$ cat src/rtl/uart_pkg.sv
// Shared types and constants for the UART receive framer.
package uart_pkg;

    typedef enum logic [1:0] {
        HUNT = 2'd0,
        LEN  = 2'd1,
        PAY  = 2'd2,
        CSUM = 2'd3
    } state_t;

    localparam logic [1:0] ERR_PARITY  = 2'd1;
    localparam logic [1:0] ERR_LEN     = 2'd2;
    localparam logic [1:0] ERR_CSUM    = 2'd3;

    localparam logic [7:0] SOF_DEFAULT = 8'h7E;

endpackage

$ cat src/rtl/uart_out_reg.sv
// One-entry valid/ready output register carrying a payload byte plus its last flag.
module uart_out_reg (
    input  logic       i_clk,
    input  logic       i_rst_n,
    input  logic       i_valid,
    input  logic [8:0] i_data,
    output logic       o_ready,
    output logic       o_valid,
    output logic [8:0] o_data,
    input  logic       i_ready
);

    logic       r_valid;
    logic [8:0] r_data;

    // Accept whenever the slot is empty or is being drained this cycle.
    assign o_ready = !r_valid || i_ready;
    assign o_valid = r_valid;
    assign o_data  = r_data;

    always_ff @(posedge i_clk or negedge i_rst_n) begin
        if (!i_rst_n) begin
            r_valid <= 1'b0;
            r_data  <= 9'd0;
        end else if (o_ready) begin
            r_valid <= i_valid;
            if (i_valid) begin
                r_data <= i_data;
            end
        end
    end

endmodule

$ cat src/rtl/uart_rx_framer.sv
// Receive frame parser: SOF, LEN, payload, CSUM; streams payload and keeps good/bad frame statistics.
module uart_rx_framer
    import uart_pkg::*;
#(
    parameter logic [7:0] SOF     = SOF_DEFAULT,
    parameter int         MAX_LEN = 16
) (
    input  logic        pclk_i,
    input  logic        prst_n_i,
    input  logic [7:0]  rx_pdata_i,
    input  logic        rx_pdata_valid_i,
    input  logic        rx_pdata_err_i,
    output logic        rx_read_ready_o,
    output logic [7:0]  frm_data_o,
    output logic        frm_data_valid_o,
    input  logic        frm_data_ready_i,
    output logic        frm_last_o,
    output logic        frm_done_o,
    output logic        frm_err_o,
    output logic [1:0]  err_code_o,
    output logic [15:0] good_cnt_o,
    output logic [7:0]  bad_cnt_o
);

    localparam logic [7:0] MAX_LEN_B = 8'(MAX_LEN);

    state_t      r_state;
    logic [7:0]  r_cnt;
    logic [7:0]  r_acc;
    logic        r_done;
    logic        r_err;
    logic [1:0]  r_err_code;
    logic [15:0] r_good_cnt;
    logic [7:0]  r_bad_cnt;

    logic        w_accept;
    logic        w_push;
    logic        w_in_ready;
    logic [7:0]  w_sum;
    logic        w_fail;
    logic        w_good;
    logic [1:0]  w_code;
    logic [8:0]  w_out_data;

    assign w_accept        = rx_pdata_valid_i && rx_read_ready_o;
    assign w_sum           = r_acc + rx_pdata_i;
    assign rx_read_ready_o = (r_state != PAY) || w_in_ready;
    // Parity-flagged payload bytes are never forwarded.
    assign w_push          = w_accept && (r_state == PAY) && !rx_pdata_err_i;

    always_comb begin
        w_fail = 1'b0;
        w_good = 1'b0;
        w_code = r_err_code;
        if (w_accept) begin
            case (r_state)
                LEN: begin
                    if (rx_pdata_err_i) begin
                        w_fail = 1'b1;
                        w_code = ERR_PARITY;
                    end else if (rx_pdata_i == 8'd0 || rx_pdata_i > MAX_LEN_B) begin
                        w_fail = 1'b1;
                        w_code = ERR_LEN;
                    end
                end
                PAY: begin
                    if (rx_pdata_err_i) begin
                        w_fail = 1'b1;
                        w_code = ERR_PARITY;
                    end
                end
                CSUM: begin
                    if (rx_pdata_err_i) begin
                        w_fail = 1'b1;
                        w_code = ERR_PARITY;
                    end else if (w_sum != 8'd0) begin
                        w_fail = 1'b1;
                        w_code = ERR_CSUM;
                    end else begin
                        w_good = 1'b1;
                    end
                end
                default: ;
            endcase
        end
    end

    always_ff @(posedge pclk_i or negedge prst_n_i) begin
        if (!prst_n_i) begin
            r_state    <= HUNT;
            r_cnt      <= 8'd0;
            r_acc      <= 8'd0;
            r_done     <= 1'b0;
            r_err      <= 1'b0;
            r_err_code <= 2'd0;
            r_good_cnt <= 16'd0;
            r_bad_cnt  <= 8'd0;
        end else begin
            r_done <= w_good;
            r_err  <= w_fail;
            if (w_fail) begin
                r_err_code <= w_code;
                if (r_bad_cnt != 8'hFF) begin
                    r_bad_cnt <= r_bad_cnt + 8'd1;
                end
            end
            if (w_good) begin
                r_good_cnt <= r_good_cnt + 16'd1;
            end
            if (w_fail || w_good) begin
                r_state <= HUNT;
            end else if (w_accept) begin
                case (r_state)
                    HUNT: begin
                        if (rx_pdata_i == SOF && !rx_pdata_err_i) begin
                            r_state <= LEN;
                        end
                    end
                    LEN: begin
                        r_cnt   <= rx_pdata_i;
                        r_acc   <= rx_pdata_i;
                        r_state <= PAY;
                    end
                    PAY: begin
                        r_acc <= w_sum;
                        r_cnt <= r_cnt - 8'd1;
                        if (r_cnt == 8'd1) begin
                            r_state <= CSUM;
                        end
                    end
                    default: r_state <= HUNT;
                endcase
            end
        end
    end

    assign w_out_data = {(r_cnt == 8'd1), rx_pdata_i};

    uart_out_reg u_out_reg (
        .i_clk   (pclk_i),
        .i_rst_n (prst_n_i),
        .i_valid (w_push),
        .i_data  (w_out_data),
        .o_ready (w_in_ready),
        .o_valid (frm_data_valid_o),
        .o_data  ({frm_last_o, frm_data_o}),
        .i_ready (frm_data_ready_i)
    );

    assign frm_done_o = r_done;
    assign frm_err_o  = r_err;
    assign err_code_o = r_err_code;
    assign good_cnt_o = r_good_cnt;
    assign bad_cnt_o  = r_bad_cnt;

endmodule

$ cat config.mk
export PLATFORM = ihp-sg13g2
export DESIGN_NAME = uart_rx_framer
export DESIGN_NICKNAME = d
export VERILOG_FILES = /design/src/rtl/uart_pkg.sv /design/src/rtl/uart_out_reg.sv /design/src/rtl/uart_rx_framer.sv
export SDC_FILE = /design/constraint.sdc
export NUM_CORES = 1
export LEC_CHECK = 0
export BUFFER_PORTS_ARGS = -buffer_cell sg13g2_buf_2
export CORE_UTILIZATION = 50
export CTS_CLUSTER_DIAMETER = 100
export DETAILED_ROUTE_END_ITERATION = 8
export GPL_ROUTABILITY_DRIVEN = 0
export PLACE_DENSITY = 0.72
export RECOVER_POWER = 100
export SETUP_SLACK_MARGIN = 0.4
export SLEW_MARGIN = 10
export SYNTH_ARGS = -nofsm -noshare
export SYNTH_HDL_FRONTEND = slang
export SYNTH_SLANG_ARGS = --single-unit
$ cat constraint.sdc
create_clock -name pclk_i -period 2.07 [get_ports pclk_i]
set_clock_uncertainty 0.1 [all_clocks]
set_input_delay 0.207 -clock pclk_i [delete_from_list [all_inputs] [get_ports pclk_i]]
set_output_delay 0.207 -clock pclk_i [all_outputs]
set_load 0.005 [all_outputs]
==> results of run 1 <==
## synth_stat cells (all sizes together)
library cell	count	area, um2
or4	4	58.1
a21o	9	114
nor2b	7	67.1
and2	5	45.4
and4	4	58.1
xor2	12	174
xnor2	16	232
nand3b	2	25.4
nor2	33	240
nand4	5	54.4
a221oi	11	160
buf	31	350
nor3	17	154
or3	3	38.1
nand2	31	225
and3	7	88.9
inv	25	136
o21ai	41	372
nor4	9	98.0
or2	6	54.4
mux2	12	218
nand3	27	245
a21oi	26	236
nand2b	10	90.7
a22oi	6	65.1
dfrbpq	56	2740
## path summary, 6_finish.rpt
check                                       from  depth (start not counted)              to  slack, ns
worst max-delay path                    r_acc[0]                         12  good_cnt_o[11]       0.14
worst min-delay path            rx_pdata_valid_i                          3      r_state[0]        0.1
worst max register to register          r_acc[0]                         12  good_cnt_o[11]       0.14
worst min register to register    good_cnt_o[15]                          1  good_cnt_o[15]       0.18
max in group asynchronous               prst_n_i                          3        r_cnt[5]       1.19
min in group asynchronous               prst_n_i                          1    bad_cnt_o[2]       0.17
## area by class of cell
| class | instances | area [um2] |
|---|---|---|
| Fill cell | 716 | 5000 |
| Inverter | 25 | 136 |
| Timing Repair Buffer | 136 | 1100 |
| Multi-Input combinational cell | 303 | 3190 |
| Clock buffer | 9 | 131 |
| Sequential cell | 56 | 2750 |
## layer usage
metal   vias to the layer above  global-route usage  part of all wire
Metal5                        -                   0                 0
Metal4                        0            0.000846             0.056
Metal3                      117               0.124              0.42
Metal2                     1524               0.219              0.52
Metal1                     1725                   -                 -
## worst max-delay path: stages, from the launching register on
cell      delay, ns
dfrbpq_1       0.23
a21o_1         0.16
a221oi_1       0.13
buf_1          0.11
or3_1          0.14
a221oi_1       0.14
nor2b_2        0.17
buf_1          0.09
nand4_1        0.09
buf_4          0.12
buf_2          0.09
nor3_1         0.11
xor2_1         0.13
## kinds of logic after synthesis
family,Yosys count
flops,56
compound gates,93
mux,12
buf+inv,56
xor+xnor,28
simple gates,170
## repair_timing
action | 4_1_cts | 5_1_grt
setup endpoints to repair | 43 | 47
pin swaps | 18 | 12
resized for setup | 27 | 18
gates cloned | 0 | 0
setup buffers | 17 | 16
## registers in the layout, summed over array words and instances, names as in the netlist
signal and count:
good_cnt_o 16, u_out_reg.o_data 9, bad_cnt_o 8, r_acc 8, r_cnt 8, err_code_o 2
r_state 2, frm_done_o 1, frm_err_o 1, u_out_reg.o_valid 1
## metrics by stage
stage          hold WS (ns)  cell area, um2  std cells   util  total power [W]
2_1_floorplan         0.164            6420        415      -          0.00153
3_3_place_gp          0.165            6900        487  0.560          0.00157
3_5_place_dp          0.170            6900        487  0.560          0.00157
4_1_cts              0.0749            7260        513  0.590          0.00195
5_1_grt              0.0858            7310        529  0.594          0.00200
6_report             0.0952            7310        529  0.594          0.00194
## where the power goes
part | total (W) | switching [W] | internal (W)
clock network | 0.000385 | 0.000224 | 0.000161
registers | 0.00145 | 0.00000346 | 0.00144
logic | 0.000111 | 0.0000712 | 0.0000393
total | 0.00194 | 0.000298 | 0.00164
==> run summary, run 1 <==
Status = completed
Skew-Pair Late Insertion Delay = 0.23 ns
XOR/XNOR Fraction of Synth Area = 0.0641
Max_cap viols = 0
# rows = 29
Mux contribution to synthesized area = 0.0343
Clk slew on worst S/H paths = 0.05 ns
Most frequent cells in the layout = 109 x buf_1, 52 x dfrbpq_1, 41 x o21ai_1
Number of global-route vias before repair = 3197
Simple-gate area share of the yosys netlist = 0.243
Setup TNS = 0 ns
DP Wirelength = 10.2 mm
Unique masters post-synth = 31
Static power due to leakage = 337 nW
DIE HEIGHT = 148 um
Clk Tree Root Cell = buf_4
Wirelength per Cell = 25.4 um
Mapped cell area = 6340 um2
Slew @ Worst Pin = 0.328 ns
Fin. Hold Viols = 0
Share of cells above drive strength 1 = 0.104
Die area = 21800 um2
Hold Path Class = in -> reg
Tap cells = 0
Final period util = 0.933
RSZ-0062 raised after global routing = yes
H-tree levels = 3
Sequential area share after synthesis = 0.433
Finish-stage setup viols = 0
Synth-to-Final Area Change = 15.2%
DRT Pass-1 Iters = 4
Routed wl Metal4 = 756 um
Min setup slack post-route = 0.139 ns
Drt total wl = 13.4 mm
Combinational family with the most area after synthesis = simple AND/OR/NAND/NOR gates
First-pass GRT wire length = 20.9 mm
Flops & latches, synth = 56
Slew Limit Fails = 0
GR Overflow Total = 0
Via density = 6.36
Worst vdd ir = 3.03 mV
Nets = 544
Num Clock Sinks = 56
Initial antenna violation count = 0
Post-DRT Antenna Nets = 0
Syn Area/Cell = 15.3 um2
Metal2 Wirelength = 7.03 mm
Die X = 148 um
Synthesized instance count = 415
Max-slew headroom = 0.869
Via Count = 3366
Critical Path AT = 1.94 ns
Most common cell after layout, fill and taps aside = buf_1
Startpoint type of the worst setup path = register
Pre-CTS setup slack = 0.0422 ns
Compound-Gate Fraction of Synth Area = 0.149
Pin count of the biggest net entering global routing = 9
Hold buffer count at CTS = 0
PD cells = 266 nW/um2
Post-route minimum period = 1.93 ns
F_max = 518 MHz
CTS tree = built
Initial Utilization = 0.515
Ant. Diodes = 0
Setup Crit Path Kind = reg -> reg
Syn Nets = 428
# IOs = 52
CP required = 2.08 ns
DRC viols = 0
Synth warnings = 1
CP Max Fanout = 4
Max clock buf depth = 2
Max-fanout violation count = 0
Detailed Route Iter0 Violations = 226
Metal3 wire len = 5.63 mm
Buffers on Ports = 51
CP Capture Type = register
Core area = 12300 um2
CTS buffer count = 9
GRT Total Usage = 0.0832
(Power assumes the default switching activity.)
==> inputs of run 2 (changes only) <==
CORE_UTILIZATION = 40   (was 50)
PLACE_DENSITY = unset   (was 0.72)
clock period = 2.2 ns   (was 2.07 ns; I/O delays follow)
==> run 2 against run 1 <==
- register-to-register slack improved by 0.11 ns
- die area rose by 19%
- first-iteration DRC count rose by 11%
- combinational power fell by 7%
- total power fell by 6.2%
- critical path type unchanged
- largest cell class unchanged
- highest routed layer unchanged
- largest power group unchanged
- clock power fell by 7.3%
- count of clock-buffer cells in the layout did not move
- sequential share of layout area rose by 0.48 points
==> run summary, run 2 (synthesized netlist as in run 1, its figures left out) <==
Clock network fraction of total power = 0.196 (was 0.198)
CP Launch Point = r_acc[0] (unchanged)
First-pass GRT wire length = 20.8 mm (was 20.9 mm)
Via density = 6.27 (was 6.36)
Wirelength per Cell = 25.0 um (was 25.4 um)
Hold buffer count at CTS = 0 (unchanged)
PD cells = 252 nW/um2 (was 266 nW/um2)
Core area = 15200 um2 (was 12300 um2)
H-tree levels = 3 (unchanged)
CP required = 2.22 ns (was 2.08 ns)
Slew Limit Fails = 0 (unchanged)
R2r setup slk = 0.25 ns (was 0.14 ns)
Pin count of the biggest net entering global routing = 9 (unchanged)
Share of cells above drive strength 1 = 0.0782 (was 0.104)
F_max = 513 MHz (was 518 MHz)
Reg-to-Reg End = bad_cnt_o[5] (was good_cnt_o[11])
Worst vdd ir = 5.22 mV (was 3.03 mV)
Slew @ Worst Pin = 0.345 ns (was 0.328 ns)
GR Overflow Total = 0 (unchanged)
CTS tree = built (unchanged)
Slowest stage delay, CP = 0.21 ns (was 0.23 ns)
Area post-placement = 6820 um2 (was 6900 um2)
# IOs = 52 (unchanged)
Number of global-route vias before repair = 3284 (was 3197)
Post-route minimum period = 1.95 ns (was 1.93 ns)
Fin. Hold Viols = 0 (unchanged)
Die X = 161 um (was 148 um)
Max clock buf depth = 2 (unchanged)
Placed Cells = 480 (was 487)
Switching pwr = 0.000273 W (was 0.000298 W)
GRT Total Usage = 0.0684 (was 0.0832)
CP Capture Type = register (unchanged)
Critical Path Most Common Cell = a221oi_1
Status = completed (unchanged)
Hold_sp = rx_pdata_valid_i (unchanged)
Drt total wl = 13.1 mm (was 13.4 mm)
CTS buffer count = 9 (unchanged)
Synth-to-Final Area Change = 13.9% (was 15.2%)
Clk slew on worst S/H paths = 0.05 ns (about the same)
Sequential share of power = 0.748 (was 0.745)
# fillers = 928 (was 716)
Post-DRT Antenna Nets = 0 (unchanged)
Slowest-stage cell, CP = a221oi_1 (was dfrbpq_1)
Nets = 539 (was 544)
Max-fanout violation count = 0 (unchanged)
Final instance area = 7220 um2 (was 7310 um2)
Internal power = 0.00155 W (was 0.00164 W)
Initial Utilization = 0.419 (was 0.515)
Sw frac = 0.150 (was 0.154)
Most frequent cells in the layout = 111 x buf_1, 51 x dfrbpq_1, 41 x o21ai_1 (was 109 x buf_1, 52 x dfrbpq_1, 41 x o21ai_1)
Cells on worst reg2reg path = 11 (was 12)
Num Clock Sinks = 56 (unchanged)
Non-filler cells, final = 524 (was 529)
CP Max Fanout = 8 (was 4)
Most common cell after layout, fill and taps aside = buf_1 (unchanged)
Hold endpoint = r_state[0] (unchanged)
Comb pwr share = 0.056 (was 0.057)
DRC viols = 0 (unchanged)
Die area = 25900 um2 (was 21800 um2)
Finish-stage setup viols = 0 (unchanged)
DRT Pass-1 Iters = 4 (unchanged)
Buffers on Ports = 51 (unchanged)
Setup Crit Path Kind = reg -> reg (unchanged)
CP Cell Sequence = a21o_1, a221oi_1, o21ai_1, a221oi_1, nor2b_1, buf_1, a221oi_1, buf_1, buf_8, nand3_1, mux2_1 (was a21o_1, a221oi_1, buf_1, or3_1, a221oi_1, nor2b_2, buf_1, nand4_1, buf_4, buf_2, nor3_1, xor2_1)
Critical Path AT = 1.97 ns (was 1.94 ns)
DP Wirelength = 10.0 mm (was 10.2 mm)
Initial antenna violation count = 0 (unchanged)
Detailed Route Iter0 Violations = 251 (was 226)
DIE HEIGHT = 161 um (was 148 um)
Via Count = 3287 (was 3366)
Tap cells = 0 (unchanged)
Startpoint type of the worst setup path = register (unchanged)
Skew-Pair Late Insertion Delay = 0.24 ns (was 0.23 ns)
Bufs and invs on worst path = 3 (was 4)
Hold Path Class = in -> reg (unchanged)
Static power due to leakage = 521 nW (was 337 nW)
Crit path max-delay family = compound AO/OA/AOI/OAI gates (was simple AND/OR/NAND/NOR gates)
RSZ-0062 raised after global routing = yes (unchanged)
Clk Tree Root Cell = buf_4 (unchanged)
Max-slew headroom = 0.862 (was 0.869)
# rows = 32 (was 29)
Worst reg2reg startpoint = r_acc[0] (unchanged)
Final period util = 0.885 (was 0.933)
Largest register FFs = 16 (unchanged)
Setup TNS = 0 ns (unchanged)
Hold depth = 3 (unchanged)
Ant. Diodes = 0 (unchanged)
Fin util = 0.477 (was 0.594)
Max_cap viols = 0 (unchanged)
[run 2: changes by cell type in the layout (fill, tap and decap cells not counted), sizes merged]
cell	before	now
buf	145	140
[run 2: power groups by stage]
| stage | combinational [W] | clock, W | sequential (W) |
|---|---|---|---|
| global placement | 0.0000970 | 0 | 0.00138 |
| floorplan | 0.0000564 | 0 | 0.00138 |
| CTS | 0.000104 | 0.000375 | 0.00136 |
| global route | 0.000116 | 0.000411 | 0.00136 |
| detailed placement | 0.0000990 | 0 | 0.00138 |
| finish | 0.000103 | 0.000357 | 0.00136 |
[run 2: area by class of cell]
type | instances | area (um2) | share of cell area
multi-input cells | 303 | 3140 | 0.435
flip-flops and latches | 56 | 2750 | 0.381
repair buffers | 131 | 1070 | 0.147
inverters | 25 | 136 | 0.0188
clock buffers | 9 | 131 | 0.0181
[run 2: metal layers]
metal	global-route usage	routed length, um	share of wire	vias to the layer above
Metal2	0.174	6730	0.51	1464
Metal3	0.107	5650	0.43	109
Metal4	0.000524	711	0.054	0
Metal5	0	0	0	-
Metal1	-	-	-	1714
[run 2: repair_timing]
action,CTS,global route
pin swaps,14,34
setup buffers,25,10
setup endpoints to repair,40,42
gates resized for setup,17,19
[run 2: tightest hold or removal path: cells and delay by family]
family          cells  cell delay, ns
simple gates        1            0.07
buf+inv             1            0.06
compound gates      1            0.04
[run 2: worst max-delay path by stage]
stage                          end  cells past startpoint
floorplan                 r_acc[6]                     12
global placement     good_cnt_o[6]                     11
finish                bad_cnt_o[5]                     11
CTS                 good_cnt_o[11]                     10
global route        good_cnt_o[15]                     11
detailed placement  good_cnt_o[11]                     10
[run 2: metrics by stage]
stage          hold slack [ns]  total power, W  worst slack, ns
5_1_grt                 0.0661         0.00189           0.0862
2_1_floorplan            0.164         0.00144            0.373
3_5_place_dp             0.168         0.00148          0.00822
6_report                0.0867         0.00182            0.252
3_3_place_gp             0.165         0.00148            0.143
4_1_cts                 0.0726         0.00184            0.379
==> inputs of run 3 (changes only) <==
SLEW_MARGIN = unset   (was 10)
clock period = 1.6 ns   (was 2.2 ns; I/O delays follow)
==> run 3 against run 2 <==
- register-to-register slack worse by 0.56 ns
- cell area rose by 12%
- first-iteration DRC count fell by 16%
- the flow now finishes with violations (setup timing)
- worst setup slack lost 0.56 ns
- combinational power rose by 73%
==> run summary, run 3 (synthesized netlist as in run 1, its figures left out) <==
Status = finished, violations left (was completed)
Violated checks = setup timing
H-tree levels = 3 (unchanged)
Final period util = 1.19 (was 0.885)
Tap cells = 0 (unchanged)
Clock network fraction of total power = 0.202 (was 0.196)
Most frequent cells in the layout = 164 x buf_1, 50 x dfrbpq_1, 41 x o21ai_1 (was 111 x buf_1, 51 x dfrbpq_1, 41 x o21ai_1)
Share of cells above drive strength 1 = 0.148 (was 0.0782)
Hold endpoint = r_state[0] (unchanged)
Clk Tree Root Cell = buf_4 (unchanged)
R2r setup slk = -0.30 ns (was 0.25 ns)
CP Capture Type = register (unchanged)
Worst vdd ir = 5.28 mV (was 5.22 mV)
Slew @ Worst Pin = 0.250 ns (was 0.345 ns)
Critical Path AT = 1.93 ns (was 1.97 ns)
Hold depth = 3 (unchanged)
DP Wirelength = 11.1 mm (was 10.0 mm)
Finish-stage setup viols = 44 (was 0)
Buffers on Ports = 51 (unchanged)
Nets = 617 (was 539)
Post-DRT Antenna Nets = 0 (unchanged)
Max clock buf depth = 2 (unchanged)
Comb pwr share = 0.069 (was 0.056)
Num Clock Sinks = 56 (unchanged)
Max-fanout violation count = 0 (unchanged)
Metal3 wire len = 6.39 mm (was 5.65 mm)
Most common cell after layout, fill and taps aside = buf_1 (unchanged)
Hold buffer count at CTS = 0 (unchanged)
GR Overflow Total = 0 (unchanged)
Switching pwr = 0.000418 W (was 0.000273 W)
DRT Pass-1 Iters = 4 (unchanged)
CP required = 1.63 ns (was 2.22 ns)
Reg-to-Reg End = bad_cnt_o[5] (unchanged)
First-pass GRT wire length = 22.9 mm (was 20.8 mm)
Min setup slack post-route = -0.304 ns (was 0.252 ns)
Slew Limit Fails = 0 (unchanged)
# IOs = 52 (unchanged)
Sequential share of power = 0.729 (was 0.748)
Setup Crit Path Kind = reg -> reg (unchanged)
Placed Cells = 561 (was 480)
Non-filler cells, final = 602 (was 524)
Max-slew headroom = 0.900 (was 0.862)
DRC viols = 0 (unchanged)
Metal2 Wirelength = 7.74 mm (was 6.73 mm)
Startpoint type of the worst setup path = register (unchanged)
Initial Utilization = 0.419 (unchanged)
Drt total wl = 14.6 mm (was 13.1 mm)
Pin count of the biggest net entering global routing = 9 (unchanged)
CP Max Fanout = 7 (was 8)
Wirelength per Cell = 24.3 um (was 25.0 um)
Hold Path Class = in -> reg (unchanged)
Post-route minimum period = 1.90 ns (was 1.95 ns)
Via Count = 3643 (was 3287)
Routed wl Metal4 = 485 um (was 711 um)
Fin util = 0.535 (was 0.477)
Synth-to-Final Area Change = 27.9% (was 13.9%)
Cells on worst reg2reg path = 12 (was 11)
Clk slew on worst S/H paths = 0.06 ns (was 0.05 ns)
CTS buffer count = 9 (unchanged)
F_max = 525 MHz (was 513 MHz)
Worst reg2reg startpoint = r_acc[1] (was r_acc[0])
PD cells = 317 nW/um2 (was 252 nW/um2)
Die X = 161 um (unchanged)
Via density = 6.05 (was 6.27)
CTS tree = built (unchanged)
CP Cell Sequence = buf_1, and3_2, a221oi_1, buf_2, or4_1, a221oi_1, buf_2, nor2b_2, a221oi_1, buf_2, nand3_1, mux2_1 (was a21o_1, a221oi_1, o21ai_1, a221oi_1, nor2b_1, buf_1, a221oi_1, buf_1, buf_8, nand3_1, mux2_1)
Max_cap viols = 0 (unchanged)
Multi-input gate area = 3250 um2 (was 3140 um2)
Internal power = 0.00215 W (was 0.00155 W)
Hold slack final = 0.0271 ns (was 0.0867 ns)
Fin. Hold Viols = 0 (unchanged)
CP Launch Point = r_acc[1] (was r_acc[0])
Ant. Diodes = 0 (unchanged)
GRT Total Usage = 0.0762 (was 0.0684)
RSZ-0062 raised after global routing = yes (unchanged)
Crit path max-delay family = buffers and inverters (was compound AO/OA/AOI/OAI gates)
Bufs and invs on worst path = 4 (was 3)
Slowest stage delay, CP = 0.20 ns (was 0.21 ns)
Slowest-stage cell, CP = dfrbpq_2 (was a221oi_1)
Largest register FFs = 16 (unchanged)
Hold_sp = rx_pdata_valid_i (unchanged)
Initial antenna violation count = 0 (unchanged)
DIE HEIGHT = 161 um (unchanged)
Detailed Route Iter0 Violations = 211 (was 251)
# rows = 32 (unchanged)
Skew-Pair Late Insertion Delay = 0.25 ns (was 0.24 ns)
Number of global-route vias before repair = 3625 (was 3284)
Die area = 25900 um2 (unchanged)
Register area = 2750 um2 (about the same)
Static power due to leakage = 477 nW (was 521 nW)
Core area = 15200 um2 (unchanged)
# fillers = 892 (was 928)
Sw frac = 0.163 (was 0.150)
## run 3: how the worst max path moves through the flow
stage | to | slack [ns] | depth (start not counted)
3_5_place_dp | bad_cnt_o[3] | -0.34 | 10
4_1_cts | good_cnt_o[9] | -0.24 | 11
6_report | bad_cnt_o[5] | -0.30 | 12
3_3_place_gp | good_cnt_o[9] | -0.26 | 13
5_1_grt | bad_cnt_o[7] | -0.43 | 13
2_1_floorplan | r_acc[6] | -0.18 | 12
## run 3: what timing repair did
item                       4_1_cts  5_1_grt
resized for setup               34       27
setup endpoints to repair       56       57
pin swaps                       24       13
setup buffers                   24        8
## run 3: area by class of cell
type	instances	area share
clock buffers	9	0.0161
inverters	25	0.0170
multi-input cells	303	0.401
flip-flops and latches	56	0.340
repair buffers	209	0.227
## run 3: metrics by stage
stage | worst slack [ns] | TNS, ns | area [um2] | total power (W)
6_report | -0.304 | -8.84 | 8110 | 0.00257
2_1_floorplan | -0.183 | -3.67 | 6460 | 0.00198
4_1_cts | -0.244 | -6.88 | 7990 | 0.00258
3_5_place_dp | -0.338 | -10.23 | 7520 | 0.00206
5_1_grt | -0.433 | -14.00 | 8110 | 0.00265
3_3_place_gp | -0.256 | -7.65 | 7520 | 0.00206
## run 3: power groups by stage
stage / Clock, W / Combinational (W) / Sequential (W)
6_report: 0.000519 / 0.000178 / 0.00187
5_1_grt: 0.000590 / 0.000195 / 0.00187
4_1_cts: 0.000535 / 0.000174 / 0.00187
3_5_place_dp: 0 / 0.000161 / 0.00190
3_3_place_gp: 0 / 0.000159 / 0.00190
2_1_floorplan: 0 / 0.0000784 / 0.00190
## run 3: worst register-to-register path: stages (launching register included)
cell and delay, ns:
dfrbpq_2 0.20, buf_1 0.07, and3_2 0.14, a221oi_1 0.04, buf_2 0.11, or4_1 0.16
a221oi_1 0.15, buf_2 0.13, nor2b_2 0.05, a221oi_1 0.20, buf_2 0.19, nand3_1 0.11
mux2_1 0.15
## run 3: layer usage
layer	vias to the layer above	global-route usage	share of wire
Metal1	1872	-	-
Metal2	1665	0.198	0.53
Metal3	106	0.116	0.44
Metal4	0	0.000524	0.033
Metal5	-	0	0
